**src/rtl/fir4_rr_sched.sv**
```systemverilog
// fir4_rr_sched: round-robin scheduler sharing one 4-tap averaging FIR.
// Each channel keeps a 3-sample tap history; one channel is granted per
// cycle and its sum x+h0+h1+h2 is registered with the channel tag.
// Ports:
//   clk, rst_n         clock, async active-low reset
//   en                 global enable (0 = no grants)
//   in_valid/in_ready  per-channel handshake, in_ready is one-hot or 0
//   in_data            packed samples, ch i = in_data[i*W +: W]
//   clr_ch             per-channel history clear
//   out_valid/ready    output handshake
//   out_ch/sum/avg     channel tag, exact W+2 bit sum, floor(sum/4)
module fir4_rr_sched #(
    parameter int W   = 16,
    parameter int NCH = 4,
    localparam int CW = $clog2(NCH)
) (
    input  logic             clk,
    input  logic             rst_n,
    input  logic             en,
    input  logic [NCH-1:0]   in_valid,
    input  logic [NCH*W-1:0] in_data,
    output logic [NCH-1:0]   in_ready,
    input  logic [NCH-1:0]   clr_ch,
    output logic             out_valid,
    input  logic             out_ready,
    output logic [CW-1:0]    out_ch,
    output logic [W+1:0]     out_sum,
    output logic [W-1:0]     out_avg
);

    logic [W-1:0]   din [NCH];
    logic [W-1:0]   h0  [NCH];
    logic [W-1:0]   h1  [NCH];
    logic [W-1:0]   h2  [NCH];

    logic [CW-1:0]  rr_ptr;
    logic [CW-1:0]  gnt;
    logic [CW-1:0]  cand;
    logic           gnt_any;
    logic           slot_free;
    logic           accept;

    logic [W-1:0]   x;
    logic [W-1:0]   t0;
    logic [W-1:0]   t1;
    logic [W-1:0]   t2;
    logic [W+1:0]   sum_nxt;

    for (genvar i = 0; i < NCH; i++) begin : g_din
        assign din[i] = in_data[i*W +: W];
    end

    // Search starts just after the last granted channel.
    always_comb begin
        gnt     = '0;
        gnt_any = 1'b0;
        cand    = '0;
        for (int k = 1; k <= NCH; k++) begin
            cand = CW'((int'(rr_ptr) + k) % NCH);
            if (!gnt_any && in_valid[cand]) begin
                gnt     = cand;
                gnt_any = 1'b1;
            end
        end
    end

    assign slot_free = ~out_valid | out_ready;

    // Gated by rst_n so no handshake completes while reset is held.
    assign accept = rst_n & en & slot_free & gnt_any;

    always_comb begin
        in_ready = '0;
        if (accept) begin
            in_ready[gnt] = 1'b1;
        end
    end

    // A clear in the same cycle means the sample sees zero history.
    always_comb begin
        x  = din[gnt];
        t0 = clr_ch[gnt] ? '0 : h0[gnt];
        t1 = clr_ch[gnt] ? '0 : h1[gnt];
        t2 = clr_ch[gnt] ? '0 : h2[gnt];
        sum_nxt = {2'b00, x}  + {2'b00, t0}
                + {2'b00, t1} + {2'b00, t2};
    end

    always_ff @(posedge clk or negedge rst_n) begin
        if (!rst_n) begin
            for (int i = 0; i < NCH; i++) begin
                h0[i] <= '0;
                h1[i] <= '0;
                h2[i] <= '0;
            end
        end else begin
            for (int i = 0; i < NCH; i++) begin
                if (accept && gnt == CW'(i)) begin
                    h0[i] <= x;
                    h1[i] <= clr_ch[i] ? '0 : h0[i];
                    h2[i] <= clr_ch[i] ? '0 : h1[i];
                end else if (clr_ch[i]) begin
                    h0[i] <= '0;
                    h1[i] <= '0;
                    h2[i] <= '0;
                end
            end
        end
    end

    always_ff @(posedge clk or negedge rst_n) begin
        if (!rst_n) begin
            rr_ptr    <= CW'(NCH - 1);
            out_valid <= 1'b0;
            out_ch    <= '0;
            out_sum   <= '0;
        end else if (accept) begin
            rr_ptr    <= gnt;
            out_valid <= 1'b1;
            out_ch    <= gnt;
            out_sum   <= sum_nxt;
        end else if (out_ready) begin
            out_valid <= 1'b0;
        end
    end

    assign out_avg = out_sum[W+1:2];

endmodule

```
**config.mk**
```make
export PLATFORM = asap7
export DESIGN_NAME = fir4_rr_sched
export DESIGN_NICKNAME = d
export VERILOG_FILES = /design/src/rtl/fir4_rr_sched.sv
export SDC_FILE = /design/constraint.sdc
export NUM_CORES = 1
export LEC_CHECK = 0
export BUFFER_PORTS_ARGS = -buffer_cell BUFx2_ASAP7_75t_R
export CORE_UTILIZATION = 30
export CORNER = BC
export CTS_CLUSTER_SIZE = 12
export DETAILED_ROUTE_END_ITERATION = 16
export SLEW_MARGIN = 25
export SYNTH_ARGS = -nofsm -noshare
export SYNTH_HDL_FRONTEND = slang
export SYNTH_SLANG_ARGS = --single-unit
```
**constraint.sdc**
```tcl
# times in ps, capacitances in fF
create_clock -name clk -period 580 [get_ports clk]
set_input_delay 29 -clock clk [delete_from_list [all_inputs] [get_ports clk]]
set_output_delay 29 -clock clk [all_outputs]
set_load 2 [all_outputs]
```
==> out/summary.txt, run 1 <==
Clk_skew -> 7.75 ps
Pwr dens -> 14,100 nW/um^2
Dominant synthesized flop cell -> DFFASRHQNx1
FF-to-FF Start -> rr_ptr[0]$_DFFE_PN1P_
Dpl hpwl -> 3.50 mm
Wire length per cell -> 2.72 um
Area contributors post-synth -> DFFASRHQNx1 (40%), OA211x2 (7.6%), AND2x2 (7.1%)
Max-cap violations -> 0
Period utilization -> 98.9%
WL final -> 5.37 mm
Worst endpoint required time -> 632 ps
CTS H-Tree Depth -> 1
Bufs and invs on worst path -> 5
Slew margin rel. -> 38.7%
First-pass GRT wire length -> 7.97 mm
Simple-Gate Fraction of Synth Area -> 19.3%
Async set-reset flop share out of synthesis -> 100%
Flop-to-flop setup slack -> 7 ps
Setup crit end kind -> register
Compound-gate portion of the synthesized area -> 27.3%
Die width -> 28.1 um
Fmax -> 1740 MHz
Main combinational cell family by area after synthesis -> compound AO/OA/AOI/OAI gates
Yosys warnings -> 1
FILL cells -> 3,099
Initial Utilization -> 30.3%
Critical Path Start -> rr_ptr[0]$_DFFE_PN1P_
CP Max Fanout -> 35
Slew at the pin closest to its max-slew limit -> 196 ps
Antenna fix cells -> 0
RSZ-0062 raised after global routing -> yes
HP Class -> in2async
Port Buffers -> 116
Tmin final -> 573 ps
Post-synthesis cell count -> 1,426
Footprint of the multi-input gates -> 108 um^2
Internal power -> 1.87 mW
Register share of total power -> 15.9%
Adder-cell share of the synthesized area -> 3.97%
Post-Place Cells -> 1,919
Initial drt markers -> 364
Crit path max-delay family -> compound AO/OA/AOI/OAI gates
Detailed-route DRC error count -> 0
Synth-to-Final Area Change -> 15.2%
Largest net degree at the start of global routing -> 129
DR vias -> 15,190
Clock slew seen by the registers of the worst setup and hold paths -> 11 ps
Final Worst Setup Slack -> 6.52 ps
CTS tree -> done
Share of post-route cells with drive strength above 1 -> 38.2%
Synth top area share -> 39.9%
Sw power -> 1.43 mW
Setup-failing EPs final -> 0
Vias in the first global route -> 13,214
Post-synthesis sequential area ratio -> 39.9%
Drt pass-1 iters -> 5
DP Worst Slack -> -8.03 ps
Post-synthesis xor/xnor area fraction -> 2.05%
Die ar. -> 789 um^2
ANT nets after route -> 0
Via/cell ratio -> 7.68
Most frequent CP cell -> OA21x2
Area leader, netlist -> DFFASRHQNx1
Top cells by count, synth -> DFFASRHQNx1 (215), AND2x2 (166), NAND2x1 (143)
Yosys reg bits -> 215
Fin nets -> 1,845
CTS Buffer Depth -> 3
Mean Syn Cell Area -> 0.143 um^2
Worst-Skew Late Latency -> 69 ps
Comb pwr share -> 68.0%
CTS sink count -> 215
FF+latch area -> 81.5 um^2
Row Count -> 96
Clock share of power -> 16.1%
# IOs -> 117
Status -> finished clean
Cts bufs inserted -> 21
Count leader, synth -> DFFASRHQNx1
GP Congestion -> 0.569
Clk root buf -> BUFx8
Final core occ -> 34.8%
Slowest CP cell -> FAx1
Congestion Overflow GR -> 0
Max-slew violation count -> 0
Sw Share -> 43.3%
Finished Layout Cells -> 1,978
WHS -> 4.55 ps
Static Leak -> 123 nW
Max incr delay on CP -> 60 ps
CP Cell Sequence -> AND2x4 > AOI211x1 > BUFx3 > OA22x2 > BUFx6f > BUFx12f > AND2x2 > AO221x1 > AO21x1 > FAx1 > FAx1 > BUFx3 > XOR2x2 > INVx1 > OA21x2 > OA31x2 > OA21x2 > OA31x2 > XNOR2x2 > OA21x2
CP Class -> reg2reg
Die Height -> 28.1 um
Core box area -> 675 um^2
Crit path DAT -> 625 ps
Hold Fails Final Rpt -> 0
Overall routing resource usage -> 7.96%
Worst vdd ir -> 6.66 mV
Synth unique cells -> 37
Worst setup SP type -> register
Cell Area, Synth -> 204 um^2
-- power groups by stage --
stage | Clock, mW | Combinational (mW) | Sequential, mW
2_1_floorplan | 0 | 1.78 | 0.524
3_3_place_gp | 0 | 2.10 | 0.532
3_5_place_dp | 0 | 2.11 | 0.532
4_1_cts | 0.537 | 2.13 | 0.526
5_1_grt | 0.555 | 2.33 | 0.529
6_report | 0.532 | 2.25 | 0.525
-- final cells by class --
| type | instances | share of cell area [%] |
|---|---|---|
| Multi-Input combinational cell | 963 | 45.8 |
| Sequential cell | 215 | 34.7 |
| Timing Repair Buffer | 207 | 7.59 |
| Tie cell | 215 | 4.00 |
| Tap cell | 241 | 2.99 |
| Clock buffer | 22 | 2.71 |
| Inverter | 114 | 2.20 |
| Clock inverter | 1 | 0.0620 |
-- worst reg2reg max path, stage by stage (launching register included) --
cell         delay, ps
DFFASRHQNx1         49
AND2x4              19
AOI211x1            13
BUFx3               23
OA22x2              24
BUFx6f              21
BUFx12f             51
AND2x2              32
AO221x1             21
AO21x1              19
FAx1                52
FAx1                60
BUFx3               20
XOR2x2              25
INVx1                8
OA21x2              19
OA31x2              21
OA21x2              19
OA31x2              25
XNOR2x2             21
OA21x2              14
-- cell usage in the layout, fill, tap and decap left out, types with 38 or more instances in the layout --
cell	n
OAI21x1	90
OA211x2	133
AND2x2	164
AO221x1	38
NAND2x1	143
OR3x1	92
AO21x1	47
TIEHIx1	215
BUFx3	65
BUFx2	124
INVx1	101
DFFASRHQNx1	215
OA21x2	59
AOI211x1	66
-- stage by stage --
step | cell area [um^2] | setup TNS (ps) | power (mW)
finish | 235 | 0 | 3.30
CTS | 232 | -1.04 | 3.19
detailed placement | 225 | -9.57 | 2.64
floorplan | 214 | 0 | 2.30
global placement | 225 | -2.34 | 2.63
global route | 235 | -2.60 | 3.41
-- cells by family after synthesis --
kind of cell               count (synthesis)
adders and majority gates                 44
buffers and inverters                    247
xor gates and xnor gates                  26
AOI/OAI and AO/OA                        449
other                                      1
DFF                                      215
and+or+nand+nor                          444
-- routing by layer --
metal	track usage, %	up-vias	share of wire, %	routed length (um)
M2	20.8	8757	40	2140
M3	14.9	1144	46	2450
M4	2.47	47	13	720
M1	-	5242	-	-
M5	0.876	0	1.1	59
M6	0	0	0	0
M7	0	-	0	0
-- path summary, 6_finish.rpt --
check | end | cells after the start
setup / recovery | out_sum[15]$_DFFE_PN0P_ | 20
max in group asynchronous | rr_ptr[0]$_DFFE_PN1P_ | 7
min in group clk | h0[22]$_DFF_PN0_ | 5
setup reg to reg | out_sum[15]$_DFFE_PN0P_ | 20
hold reg to reg | out_ch[1]$_DFFE_PN0P_ | 1
hold / removal | out_valid$_DFFE_PN0P_ | 5
-- sequential cells by signal (all words and copies together) (netlist names) --
signal and count:
h0 64, h1 64, h2 64, out_ch 2
out_sum 18, out_valid 1, rr_ptr 2
-- timing repair --
item | in CTS | in global routing
resized for setup | 0 | 9
endpoints found under the hold margin | 17 | 3
setup endpoints to repair | 4 | 11
hold buffers | 6 | 2
pin swaps | 7 | 28
setup buffers | 2 | 24
(Power assumes the default switching activity.)
==> inputs of run 2 (changes only) <==
==> constraint.sdc (replaced) <==
# times in ps, capacitances in fF
create_clock -name clk -period 580 [get_ports clk]
set_input_delay 87 -clock clk [delete_from_list [all_inputs] [get_ports clk]]
set_output_delay 87 -clock clk [all_outputs]
set_load 2 [all_outputs]
==> run 2 against run 1 <==
Compared with the run above: clock skew is 1.1 ps lower; register-to-register slack about the same; sequential cell count unchanged; sequential share of layout area shrank 0.42 points; maximum frequency increased by 0.24%; utilization increased by 0.42 points; die area unchanged; count of clock-buffer cells in the layout did not move; critical path type unchanged; critical endpoint is now out_sum[14]$_DFFE_PN0P_.
==> out/summary.txt, run 2 (synthesis results as in run 1) <==
Fin nets -> 1,882
Slew at the pin closest to its max-slew limit -> 252 ps
Drt pass-1 iters -> 4
Commonest non-fill, non-tap cells in the layout -> DFFASRHQNx1 (215), TIEHIx1 (215), AND2x2 (166)
Post_cts resized -> 0
Overall routing resource usage -> 7.93%
Static Leak -> 126 nW
Congestion Overflow GR -> 0
Flop-to-flop setup slack -> 8 ps
Largest net degree at the start of global routing -> 112
First-pass GRT wire length -> 7.98 mm
HP Class -> in2reg
Total power -> 3.44 mW
Port Buffers -> 116
Fmax -> 1750 MHz
Synth-to-Final Area Change -> 16.6%
Cts bufs inserted -> 21
CP Max Fanout -> 22
WL final -> 5.29 mm
Setup Fix Bufs, Post-CTS -> 0
Post-CTS Hold Buffers -> 0
Die Height -> 28.1 um
CTS tree -> done
Initial drt markers -> 487
CTS Buffer Depth -> 3
Period utilization -> 98.6%
Crit path DAT -> 630 ps
Top flop regs -> h0 (64), h1 (64), h2 (64)
Die width -> 28.1 um
FILL cells -> 3,173
FF+latch area -> 81.5 um^2
# IOs -> 117
Setup crit end kind -> register
CTS H-Tree Depth -> 1
Pwr dens -> 14,500 nW/um^2
ANT nets after route -> 0
Wire length per cell -> 2.63 um
Hold Fails Final Rpt -> 0
Worst vdd ir -> 6.95 mV
Min-Delay Startpoint -> out_ready
Setup-failing EPs final -> 0
Core box area -> 675 um^2
Detailed-route DRC error count -> 0
DR vias -> 15,112
Critical Path Start -> rr_ptr[1]$_DFFE_PN1P_
Dpl hpwl -> 3.62 mm
Max-slew violation count -> 0
Worst setup SP type -> register
Antenna fix cells -> 0
Footprint of the multi-input gates -> 107 um^2
FF-to-FF Start -> rr_ptr[1]$_DFFE_PN1P_
CTS sink count -> 215
Clock slew seen by the registers of the worst setup and hold paths -> 10 ps
Tmin final -> 572 ps
Clk_skew -> 6.69 ps
Worst-Skew Late Latency -> 68 ps
Via/cell ratio -> 7.50
Vias in the first global route -> 13,562
RSZ-0062 raised after global routing -> yes
Status -> finished clean
Clk root buf -> BUFx8
Row Count -> 96
Worst endpoint required time -> 638 ps
Max-cap violations -> 0
Die ar. -> 789 um^2
Slew margin rel. -> 21.2%
GP Congestion -> 0.569
Initial Utilization -> 30.3%
Share of post-route cells with drive strength above 1 -> 39.4%
CP Class -> reg2reg
Final core occ -> 35.3%
run 2: worst max-delay path, stage by stage (launching register included):
cell and delay (ps):
DFFASRHQNx1 63, INVx2 16, AOI211x1 22, OAI22x1 16, BUFx6f 19, BUFx3 26
BUFx3 20, AND2x2 16, OR3x1 19, AO21x1 20, FAx1 49, FAx1 74
BUFx3 26, XOR2x2 26, AND2x2 18, NAND3x1 9, OA21x2 20, MAJx2 20
MAJx2 22, OA22x2 19, OA211x2 26
run 2: cell type report:
class                           instances  area share, %
Clock buffer                           22           2.68
Inverter                              114           2.18
Multi-Input combinational cell        963           45.2
Sequential cell                       215           34.3
Tap cell                              241           2.95
Tie cell                              215           3.95
Timing Repair Buffer                  244           8.81
run 2: power by group:
part | leakage, nW | internal (mW) | total, mW | switching, mW
clock network | 6.37 | 0.308 | 0.521 | 0.214
logic | 97.2 | 1.23 | 2.39 | 1.16
registers | 22.2 | 0.473 | 0.527 | 0.0548
run 2: final timing paths:
path / end / depth (start not counted)
min in group asynchronous: out_ch[1]$_DFFE_PN0P_ / 1
max: out_sum[14]$_DFFE_PN0P_ / 20
min: out_valid$_DFFE_PN0P_ / 2
max in group asynchronous: h2[44]$_DFFE_PN0P_ / 3
min reg2reg: out_ch[1]$_DFFE_PN0P_ / 1
max reg2reg: out_sum[14]$_DFFE_PN0P_ / 20
run 2: per-stage QoR:
step	instance area (um^2)	hold slack, ps	TNS (ps)	cells	setup WS [ps]
after global placement	232	38.4	-109	1992	-19.4
after global routing	238	23.1	-2.16	2014	-2.16
after floorplan	214	37.1	0	1640	0.424
final	238	25.7	0	2014	7.86
after CTS	238	22.2	0	2014	18.3
after detailed placement	232	39.5	-125	1992	-20.3
run 2: metal layers:
metal,track usage [%],routed length (um)
M2,20.8,2150
M3,14.9,2400
M4,2.30,676
M5,0.876,59
M6,0,0
M7,0,0
==> inputs of run 3 (changes only) <==
- GPL_TIMING_DRIVEN: not set -> 0
==> run 3 against run 2 <==
Compared with the run above: utilization increased by 0.90 points; sequential cell count did not move; via count up 3.4%; count of clock-buffer cells in the layout stayed put; largest cell class unchanged; sequential share of layout area decreased by 0.86 points; total power decreased by 1.3%; wire length up 9.3%; non-clock buffer count increased by 58; largest power group unchanged.
==> out/summary.txt, run 3 (synthesis results as in run 1) <==
Status -> finished clean
Wire length per cell -> 2.79 um
Sum of negative setup slack -> 0 ps
Overall routing resource usage -> 8.53%
Cts bufs inserted -> 21
HP Class -> in2async
Slew at the pin closest to its max-slew limit -> 183 ps
Max-slew violation count -> 0
Pwr dens -> 13,900 nW/um^2
WL M2 -> 2.21 mm
Static Leak -> 130 nW
Setup crit end kind -> register
Worst-Skew Late Latency -> 70 ps
Setup-failing EPs final -> 0
Clock slew seen by the registers of the worst setup and hold paths -> 9 ps
Post-CTS Hold Buffers -> 0
Commonest non-fill, non-tap cells in the layout -> BUFx2 (222), DFFASRHQNx1 (215), TIEHIx1 (215)
CTS Buffer Depth -> 3
Initial drt markers -> 569
Via/cell ratio -> 7.54
Die width -> 28.1 um
DP Worst Slack -> -87.3 ps
Total power -> 3.39 mW
Finished Layout Cells -> 2,073
Top flop regs -> h0 (64), h1 (64), h2 (64)
Register share of total power -> 15.6%
Worst endpoint required time -> 630 ps
Dpl hpwl -> 4.59 mm
Initial Utilization -> 30.3%
WL final -> 5.78 mm
M4 WL -> 742 um
RSZ-0062 raised after global routing -> yes
Flop-to-flop setup slack -> 12 ps
CP Max Fanout -> 9
Die ar. -> 789 um^2
Period utilization -> 98.0%
ANT nets after route -> 0
CTS tree -> done
Commonest non-fill, non-tap cell in the layout -> BUFx2
Die Height -> 28.1 um
Congestion Overflow GR -> 0
Internal power -> 1.94 mW
Hold Fails Final Rpt -> 0
CP Class -> reg2reg
# IOs -> 117
Clk_skew -> 8.05 ps
Fin area -> 244 um^2
Drt pass-1 iters -> 4
Fin nets -> 1,940
DR vias -> 15,629
Worst vdd ir -> 6.56 mV
Vias in the first global route -> 13,375
Clk root buf -> BUFx8
Share of post-route cells with drive strength above 1 -> 41.9%
Core box area -> 675 um^2
Routed M3 length -> 2.72 mm
Sw Share -> 42.8%
Tmin final -> 568 ps
Sw power -> 1.45 mW
Max-cap violations -> 0
CTS sink count -> 215
Fmax -> 1760 MHz
Crit path DAT -> 618 ps
Port Buffers -> 116
Post-Place Cells -> 2,000
GP Congestion -> 0.656
Slew margin rel. -> 42.9%
Antenna fix cells -> 0
Detailed-route DRC error count -> 0
Synth-to-Final Area Change -> 19.5%
Comb pwr share -> 68.7%
First-pass GRT wire length -> 8.32 mm
FILL cells -> 3,188
Placed Area -> 231 um^2
Clock share of power -> 15.7%
CTS H-Tree Depth -> 1
Largest net degree at the start of global routing -> 74
Final Worst Setup Slack -> 11.8 ps
Row Count -> 96
Worst setup SP type -> register
-- run 3: layout make-up --
cell class	count	area [um^2]	area share (%)
tap	241	7.03	2.88
multi-input combinational	963	108	44.1
clock inverter	1	0.146	0.0597
buffer	133	12.5	5.11
inverter	114	5.31	2.17
timing repair buffer	169	14.1	5.79
clock buffer	22	6.37	2.61
tie	215	9.40	3.85
sequential	215	81.5	33.4
-- run 3: worst max-delay path, stage by stage (launching register included) --
cell,delay [ps]
DFFASRHQNx1,47
AND2x4,21
AOI211x1,25
OA22x2,27
BUFx6f,16
BUFx12f,18
BUFx12f,15
NAND2x1,8
OA211x2,29
OAI21x1,15
FAx1,51
FAx1,50
BUFx3,21
NOR2x2,8
FAx1,18
MAJx2,25
MAJx2,21
OA21x2,19
OA31x2,18
OA21x2,21
OA31x2,20
XNOR2x2,21
OA21x2,14
-- run 3: layer usage --
| layer | global-route usage (%) | vias to the layer above | share of wire, % |
|---|---|---|---|
| M3 | 16.6 | 1289 | 47 |
| M4 | 2.56 | 88 | 13 |
| M7 | 0 | - | 0 |
| M5 | 1.30 | 0 | 2.0 |
| M1 | - | 5435 | - |
| M2 | 21.3 | 8817 | 38 |
| M6 | 0 | 0 | 0 |
-- run 3: metrics by stage --
step                hold slack, ps  utilization [%]
global placement              38.5             34.0
global route                  12.2             36.2
floorplan                     37.1                -
CTS                           13.1             35.6
detailed placement            39.1             34.2
finish                        16.3             36.2
-- run 3: timing repair --
| action | CTS | global route |
|---|---|---|
| setup buffers | 21 | 27 |
| pin swaps | 21 | 37 |
| gates resized for setup | 22 | 35 |
| gates cloned | 1 | 1 |
| setup endpoints to repair | 7 | 7 |
-- run 3: power groups by stage --
stage	logic (mW)	clock network [mW]	registers [mW]
2_1_floorplan	1.79	0	0.524
3_3_place_gp	2.09	0	0.540
3_5_place_dp	2.10	0	0.538
4_1_cts	2.21	0.533	0.531
5_1_grt	2.41	0.551	0.534
6_report	2.33	0.532	0.531
-- run 3: final timing paths --
path                       cells past startpoint                   from                 endpoint
setup / recovery                              22  rr_ptr[0]$_DFFE_PN1P_  out_sum[15]$_DFFE_PN0P_
hold / removal                                 1                  rst_n    out_ch[1]$_DFFE_PN0P_
setup reg to reg                              22  rr_ptr[0]$_DFFE_PN1P_  out_sum[15]$_DFFE_PN0P_
hold reg to reg                                1  out_ch[1]$_DFFE_PN0P_    out_ch[1]$_DFFE_PN0P_
max in group asynchronous                      3                  rst_n          h1[7]$_DFF_PN0_
min in group clk                               2              out_ready    out_valid$_DFFE_PN0P_
